===== src/rtl/bcd_display_pkg.sv =====
// Shared constants and state encoding for the BCD decimal display path.
package bcd_display_pkg;

   localparam int BCD_W   = 4;
   localparam int DEC_W   = 10;
   localparam int BCD_MAX = 9;

   // The controller only leaves IDLE on its first frame and returns only through reset.
   typedef enum logic [0:0] {
      IDLE = 1'b0,
      SCAN = 1'b1
   } scan_state_e;

endpackage : bcd_display_pkg


===== src/rtl/bcd_to_onehot10.sv =====
// BCD 8421 digit to 1-of-10 decimal line decoder; codes 10..15 produce no line.
module bcd_to_onehot10
   import bcd_display_pkg::*;
(
   input  logic [BCD_W-1:0] bcd,
   output logic [DEC_W-1:0] dec,
   output logic             valid
);

   // Decode a legal digit to its line; an illegal code leaves all lines dark.
   always_comb begin
      dec   = {DEC_W{1'b0}};
      valid = 1'b0;
      if (bcd <= BCD_W'(BCD_MAX)) begin
         dec   = DEC_W'(10'b00_0000_0001) << bcd;
         valid = 1'b1;
      end else begin
         dec   = {DEC_W{1'b0}};
         valid = 1'b0;
      end
   end

endmodule : bcd_to_onehot10


===== src/rtl/bcd_decimal_scan_controller.sv =====
// Time-multiplexed scan controller: double-buffered BCD frame, prescaled digit
// index, one-hot decimal decode and registered column/line drive.
module bcd_decimal_scan_controller
   import bcd_display_pkg::*;
#(
   parameter int NUM_DIGITS = 4,
   parameter int SCAN_DIV   = 1000
) (
   input  logic                        clk,
   input  logic                        rst_n,
   input  logic                        load_valid,
   output logic                        load_ready,
   input  logic [BCD_W*NUM_DIGITS-1:0] load_data,
   input  logic                        blank_en,
   output logic [NUM_DIGITS-1:0]       digit_sel,
   output logic [DEC_W-1:0]            dec_out,
   output logic                        digit_err,
   output logic                        frame_done
);

   localparam int PRESC_W = $clog2(SCAN_DIV);
   localparam int IDX_W   = $clog2(NUM_DIGITS);

   scan_state_e                  state_r;
   logic [BCD_W*NUM_DIGITS-1:0]  active_r;
   logic [BCD_W*NUM_DIGITS-1:0]  pending_r;
   logic                         pending_valid_r;
   logic [PRESC_W-1:0]           presc_r;
   logic [IDX_W-1:0]             index_r;

   logic [NUM_DIGITS-1:0]        digit_sel_r;
   logic [DEC_W-1:0]             dec_out_r;
   logic                         digit_err_r;
   logic                         frame_done_r;

   logic                         xfer_s;
   logic                         term_s;
   logic                         last_s;
   logic                         wrap_s;
   logic [BCD_W-1:0]             digit_s;
   logic [NUM_DIGITS-1:0]        sel_s;
   logic [DEC_W-1:0]             dec_s;
   logic                         valid_s;

   assign load_ready = ~pending_valid_r;
   assign xfer_s     = load_valid & ~pending_valid_r;
   assign term_s     = (presc_r == PRESC_W'(SCAN_DIV - 1));
   assign last_s     = (index_r == IDX_W'(NUM_DIGITS - 1));
   assign wrap_s     = (state_r == SCAN) & term_s & last_s;

   assign digit_sel  = digit_sel_r;
   assign dec_out    = dec_out_r;
   assign digit_err  = digit_err_r;
   assign frame_done = frame_done_r;

   // Select the active digit and column for the current index.
   always_comb begin
      digit_s = {BCD_W{1'b0}};
      sel_s   = {NUM_DIGITS{1'b0}};
      for (int k = 0; k < NUM_DIGITS; k++) begin
         if (index_r == IDX_W'(k)) begin
            digit_s  = active_r[k*BCD_W +: BCD_W];
            sel_s[k] = 1'b1;
         end else begin
            sel_s[k] = 1'b0;
         end
      end
   end

   bcd_to_onehot10 u_decode (
      .bcd   (digit_s),
      .dec   (dec_s),
      .valid (valid_s)
   );

   // Frame buffering, prescaler and scan index; new data only lands on a frame wrap.
   always_ff @(posedge clk or negedge rst_n) begin
      if (!rst_n) begin
         state_r         <= IDLE;
         active_r        <= '0;
         pending_r       <= '0;
         pending_valid_r <= 1'b0;
         presc_r         <= '0;
         index_r         <= '0;
         frame_done_r    <= 1'b0;
      end else begin
         frame_done_r <= 1'b0;
         case (state_r)
            IDLE: begin
               presc_r <= '0;
               if (xfer_s) begin
                  active_r <= load_data;
                  index_r  <= '0;
                  state_r  <= SCAN;
               end
            end
            SCAN: begin
               if (term_s) begin
                  presc_r <= '0;
                  index_r <= last_s ? '0 : index_r + IDX_W'(1);
               end else begin
                  presc_r <= presc_r + PRESC_W'(1);
               end
               if (wrap_s) begin
                  frame_done_r <= 1'b1;
                  if (pending_valid_r) begin
                     active_r        <= pending_r;
                     pending_valid_r <= 1'b0;
                  end else if (xfer_s) begin
                     active_r <= load_data;
                  end
               end else if (xfer_s) begin
                  pending_r       <= load_data;
                  pending_valid_r <= 1'b1;
               end
            end
            default: begin
               state_r <= IDLE;
            end
         endcase
      end
   end

   // Registered column/line drive, one cycle behind index and active frame.
   always_ff @(posedge clk or negedge rst_n) begin
      if (!rst_n) begin
         digit_sel_r <= '0;
         dec_out_r   <= '0;
         digit_err_r <= 1'b0;
      end else if (state_r == SCAN) begin
         digit_sel_r <= blank_en ? {NUM_DIGITS{1'b0}} : sel_s;
         dec_out_r   <= blank_en ? {DEC_W{1'b0}} : dec_s;
         digit_err_r <= ~valid_s;
      end else begin
         digit_sel_r <= '0;
         dec_out_r   <= '0;
         digit_err_r <= 1'b0;
      end
   end

endmodule : bcd_decimal_scan_controller

===== config.mk =====
export PLATFORM = asap7
export DESIGN_NAME = bcd_decimal_scan_controller
export DESIGN_NICKNAME = d
export VERILOG_FILES = /design/src/rtl/bcd_display_pkg.sv /design/src/rtl/bcd_to_onehot10.sv /design/src/rtl/bcd_decimal_scan_controller.sv
export SDC_FILE = /design/constraint.sdc
export NUM_CORES = 1
export LEC_CHECK = 0
export BUFFER_PORTS_ARGS = -buffer_cell BUFx2_ASAP7_75t_R
export CORE_MARGIN = 1
export CORE_UTILIZATION = 53
export CORNER = TC
export DETAILED_ROUTE_END_ITERATION = 7
export PLACE_DENSITY = 0.74
export SLEW_MARGIN = 20
export SYNTH_ARGS = -nofsm -noshare
export SYNTH_HDL_FRONTEND = slang
export SYNTH_SLANG_ARGS = --single-unit

===== constraint.sdc =====
# times in ps, capacitances in fF
create_clock -name clk -period 308 [get_ports clk]
set_input_delay 30.8 -clock clk [delete_from_list [all_inputs] [get_ports clk]]
set_output_delay 30.8 -clock clk [all_outputs]
set_load 1 [all_outputs]

==> impl_metrics.ini, run 1 <==
[status]
status = finished, final reports clean

[route]
dr_wl_m3_um = 393
wirelength_um = 777
route.detailed.drc = 0
wl_per_cell_um = 1.58
wl_m4_um = 80
avgViaCountPerCell = 6.27
num_vias = 3085
drtIter0Drc = 63
antenna_left = 0
first_pass_iters = 4
wl_m2_um = 279

[setup_path]
crit_arrival_ps = 343
critPathSlowestCell = DFFASRHQNx1
crit_top_cell = OR5x1
critPathLaunchType = register
reg2regPathDepth = 5
path_class = reg -> reg
crit_fanout = 10
end_kind = register
path_cells = OR5x1 > OR5x1 > BUFx3 > AOI21x1 > AO21x1
crit_required_ps = 353
cpPeakStageDelay_ps = 81

[cells_and_area]
nNetsFinal = 441
multi_input_area_um2 = 17.9
regArea_um2 = 23.5
final_cells = 492
synthToLayoutAreaGrowth_pct = 23.4
fillers = 441
layout_commonest_cell = BUFx2
n_antenna_cell = 0
drive_gt1_share_pct = 31.2
design_area_um2 = 55.9
layout_common_cells = BUFx2, DFFASRHQNx1, TIEHIx1, INVx1

[clock_network]
cts_setup_buffers = 0
cts.path.max_buffers = 2
cts_hold_buffers = 28
cts_tree = built
htree_levels = 3
root_buffer = BUFx2
clk_latency_ps = 63
clkSinkCount = 62
cts.clk_slew.worst_paths_ps = 35
cts_resized = 0
numCtsBuffers = 9

[sta]
grt_setup_unrepaired = false
max_slew_margin_pct = 53.3
setup_violations = 0
worst_pin_slew_ps = 149
timing.fmax_mhz = 3360
final.setup_skew_ps = 5.88
slew_viol_final = 0
finalCriticalPeriod_ps = 298
finalWorstSetupSlack_ps = 10.0
fin_crit_sh_pct = 96.7
setup_tns_ps = 0
hold_viol = 0
fin_hold_ws_ps = 3.50

[grt]
grt_remaining_overflow = 0
grt_pass1_wl_um = 1320
grt_pass1_vias = 2925
grt_usage_pct = 8.09
grt_max_degree = 35

[yosys]
synth_area_um2 = 45.3
ys.flop_type = DFFASRHQNx1
synth_area_per_cell_um2 = 0.160
netlist_instances = 284
synthArstFlopShare_pct = 100
yosys_warnings = 1
yosysUniqueCellTypes = 32
synth-seq-cells = 62
ys_seq_area_share_pct = 51.9

[run]
cap_violations = 0

[power_and_ir_drop]
ir_worst_vdd_mv = 1.80
power_density_nw_per_um2 = 6190
leakagePower_nw = 44.6

[placed_design]
placed_area_um2 = 52.3
gp_congestion = 0.580
pre_cts_ws_ps = 17.9
place_hpwl_um = 554
io_buffer_count = 36
dp.cells = 445

[min_path]
hold_class = in -> async

[floorplan]
io_pins = 37
die-area_um2 = 126
core_area_um2 = 81.8
die_width_um = 11.2
die_y_um = 11.2
start_util_pct = 55.4
rows = 33
## power by group
group	switching, mW	internal, mW	leakage, nW
clock network	0.0944	0.0528	1.56
logic	0.0163	0.00995	31.8
registers	0.0000536	0.173	11.3
total	0.111	0.236	44.6
## sequential cells by signal, summed over array words and instances (netlist names)
register	count
digit_err	1
index_r	2
presc_r	10
frame_done	1
pending_r	16
digit_sel	4
state_r	1
active_r	16
dec_out	10
pending_valid_r	1
## cell usage after synthesis, types with 5 or more instances
| master | n | area share [%] |
|---|---|---|
| INVx1 | 44 | 4.2 |
| DFFASRHQNx1 | 62 | 52 |
| AO32x1 | 16 | 4.1 |
| NAND2x1 | 15 | 2.9 |
| OA211x2 | 6 | 1.5 |
| AND4x1 | 7 | 1.6 |
| AO21x1 | 15 | 2.9 |
| AND2x2 | 12 | 2.3 |
| OR3x1 | 5 | 0.97 |
| AOI21x1 | 15 | 3.9 |
| AOI22x1 | 16 | 5.1 |
| AND3x1 | 14 | 2.7 |
| BUFx6f | 5 | 1.6 |
| BUFx2 | 9 | 1.4 |
| NOR2x1 | 5 | 0.97 |
## through the flow
step	utilization, %	power, mW
5_1_grt	68.4	0.358
6_report	68.4	0.346
4_1_cts	68.1	0.348
3_5_place_dp	63.9	0.199
3_3_place_gp	63.9	0.199
2_1_floorplan	-	0.188
## final cells by class
cell class,count,share of cell area (%)
inverter,44,3.44
tie,62,4.85
sequential,62,42.0
clock buffer,10,1.54
timing repair buffer,83,11.7
multi-input combinational,159,32.1
tap,66,3.44
clock inverter,6,0.965
## worst paths after layout
| kind | from | endpoint | slack, ps |
|---|---|---|---|
| max in group asynchronous | rst_n | dec_out[7] | 208 |
| min in group clk | load_data[11] | pending_r[11] | 4 |
| setup reg to reg | presc_r[1] | pending_r[15] | 10 |
| hold reg to reg | active_r[11] | active_r[11] | 55 |
| hold / removal | rst_n | pending_r[3] | 4 |
| setup / recovery | presc_r[1] | pending_r[15] | 10 |
## worst max-delay path: cells and delay by family, from the launching register on
kind	cells	cell delay [ps]
AND/OR/NAND/NOR	2	118
buffers and inverters	1	43
flip-flops	1	81
AO/OA/AOI/OAI	2	34
## routing by layer
metal	vias up	global-route usage, %	part of all wire (%)
M7	-	0	0
M6	0	0	0
M5	0	2.82	3.1
M4	30	2.68	10
M3	172	16.1	51
M2	1677	18.2	36
M1	1206	-	-
## kinds of logic after synthesis
| group | after synthesis | share of synthesized area, % |
|---|---|---|
| XOR/XNOR | 4 | 1.42 |
| other | 1 | 0.0965 |
| AO/OA/AOI/OAI | 83 | 23.2 |
| AND/OR/NAND/NOR | 72 | 14.9 |
| flip-flops | 62 | 51.9 |
| buffers and inverters | 62 | 8.46 |
Note: power is estimated with default switching activity, not from simulation.
==> run 2, diff against run 1 <==
CELL_PAD_IN_SITES_DETAIL_PLACEMENT = 1   (was not set)
CELL_PAD_IN_SITES_GLOBAL_PLACEMENT = 1   (was not set)
CORE_UTILIZATION = 44   (was 53)
GPL_ROUTABILITY_DRIVEN = 0   (was not set)
PLACE_DENSITY = 0.75   (was 0.74)
==> run 2 against run 1 <==
  * Count of clock-buffer cells in the layout is 2 higher
  * Global-route usage is 0.53 points lower
  * Core utilization is 13 points lower
  * Flip-flop and latch count stayed put
  * Clock power is 5% higher
  * Clock skew is 0.54 ps higher
  * Critical path depth stayed put
  * Combinational power is 2% higher
  * Sequential share of layout area is 0.23 points lower
==> impl_metrics.ini, run 2 (synthesized netlist as in run 1, its figures left out) <==
[status]
status = finished, final reports clean

[setup_path]
critPathLaunch = presc_r[1]
critPathSlowestCell = DFFASRHQNx1
crit_family = simple AND/OR/NAND/NOR gates
crit_required_ps = 355
critical_path_depth = 5
crit_top_cell = OR5x1
r2r-start = presc_r[1]
crit_arrival_ps = 347
critPathLaunchType = register
crit_fanout = 10
rrSetupSlack_ps = 8
cpPeakStageDelay_ps = 82
reg2regPathDepth = 5
critPathCapture = pending_r[13]
path_cells = OR5x1 > OR5x1 > BUFx3 > AOI21x1 > AO21x1
timing.rr.end = pending_r[13]
cp.buffers_inverters = 1
path_class = reg -> reg
end_kind = register

[power_and_ir_drop]
netSwitchingPower_mw = 0.107
pwr-share-comb_pct = 7.6
clockPowerShare_pct = 43.5
ir_worst_vdd_mv = 2.35
seq_power_share_pct = 48.9
leakagePower_nw = 44.6
power_density_nw_per_um2 = 6290
p_int_mw = 0.246
swShare_pct = 30.4
power_mw = 0.354

[cells_and_area]
n_antenna_cell = 0
fillers = 718
drive_gt1_share_pct = 31.4
final_core_util_pct = 55.7
synthToLayoutAreaGrowth_pct = 24.1
layout_commonest_cell = BUFx2
regArea_um2 = 23.5
nNetsFinal = 442
multi_input_area_um2 = 17.9
final_cells = 501
largestRegisters = active_r: 16 flops, pending_r: 16 flops
layout_common_cells = BUFx2, DFFASRHQNx1, TIEHIx1, INVx1
design_area_um2 = 56.2

[route]
wl_m2_um = 342
avgViaCountPerCell = 6.26
dr_wl_m3_um = 447
wl_m4_um = 68
antenna_left = 0
route.detailed.drc = 0
first_pass_iters = 2
wl_per_cell_um = 1.76
drtIter0Drc = 111
wirelength_um = 880
num_vias = 3136

[sta]
timing.fmax_mhz = 3340
slew_viol_final = 0
fin_hold_ws_ps = 3.97
hold_viol = 0
final.setup_skew_ps = 6.42
max_slew_margin_pct = 62.6
setup_tns_ps = 0
fin_crit_sh_pct = 97.3
setup_violations = 0
worst_pin_slew_ps = 120
finalWorstSetupSlack_ps = 8.31
grt_setup_unrepaired = false
finalCriticalPeriod_ps = 300

[clock_network]
cts_resized = 0
cts_tree = built
numCtsBuffers = 9
clk_latency_ps = 64
cts.clk_slew.worst_paths_ps = 35
clkSinkCount = 62
root_buffer = BUFx2
cts.path.max_buffers = 2
htree_levels = 3

[min_path]
hold_class = in -> async

[grt]
grt_pass1_vias = 3056
grt_pass1_wl_um = 1450
grt_usage_pct = 7.55
grt_max_degree = 37
grt_remaining_overflow = 0

[floorplan]
io_pins = 37
die-area_um2 = 148
die_y_um = 12.1
start_util_pct = 44.9
core_area_um2 = 101
die_width_um = 12.1
rows = 37

[placed_design]
pre_cts_ws_ps = 18.3
dp.cells = 453
placed_area_um2 = 52.4
place_hpwl_um = 614
io_buffer_count = 36

[run]
cap_violations = 0
-- run 2: cell types whose count changed in the layout (fill, tap and decap cells not counted) --
| cell | change |
|---|---|
| INVx6 | -1 |
| BUFx2 | +2 |
| INVx3 | -1 |
| BUFx6f | -1 |
| BUFx3 | +1 |
| BUFx8 | +1 |
-- run 2: power groups by stage --
stage	clock network [mW]	logic [mW]	registers, mW
6_report	0.154	0.0268	0.173
5_1_grt	0.165	0.0287	0.173
3_3_place_gp	0	0.0195	0.179
3_5_place_dp	0	0.0197	0.179
4_1_cts	0.156	0.0256	0.173
2_1_floorplan	0	0.00892	0.179
-- run 2: per-layer routing --
layer / global-route usage, % / part of all wire, % / up-vias
M6: 0 / 0 / 0
M1: - / - / 1208
M2: 17.2 / 39 / 1758
M7: 0 / 0 / -
M5: 2.67 / 2.5 / 0
M4: 1.96 / 7.7 / 22
M3: 15.3 / 51 / 148
-- run 2: repair_timing --
action,4_1_cts,5_1_grt
hold buffers,29,3
setup buffers,0,0
hold endpoints to repair,40,3
-- run 2: worst min-delay path: stages --
cell    delay, ps
BUFx2          13
BUFx2          16
BUFx2          18
BUFx6f         25
-- run 2: area by class of cell --
| type | count | area share, % |
|---|---|---|
| inverter | 44 | 3.42 |
| sequential | 62 | 41.8 |
| clock buffer | 12 | 1.97 |
| timing repair buffer | 84 | 11.6 |
| clock inverter | 4 | 0.622 |
| tie | 62 | 4.82 |
| multi-input combinational | 159 | 31.9 |
| tap | 74 | 3.84 |
-- run 2: how the worst min path moves through the flow --
stage,depth (start not counted),slack (ps),to,startpoint
after floorplan,0,10,active_r[0],rst_n
after global placement,1,53,pending_r[3],rst_n
after detailed placement,1,53,pending_r[3],rst_n
after CTS,3,0.3,pending_r[5],load_data[5]
after global routing,4,3,pending_r[0],load_data[0]
final,4,4,pending_r[2],rst_n
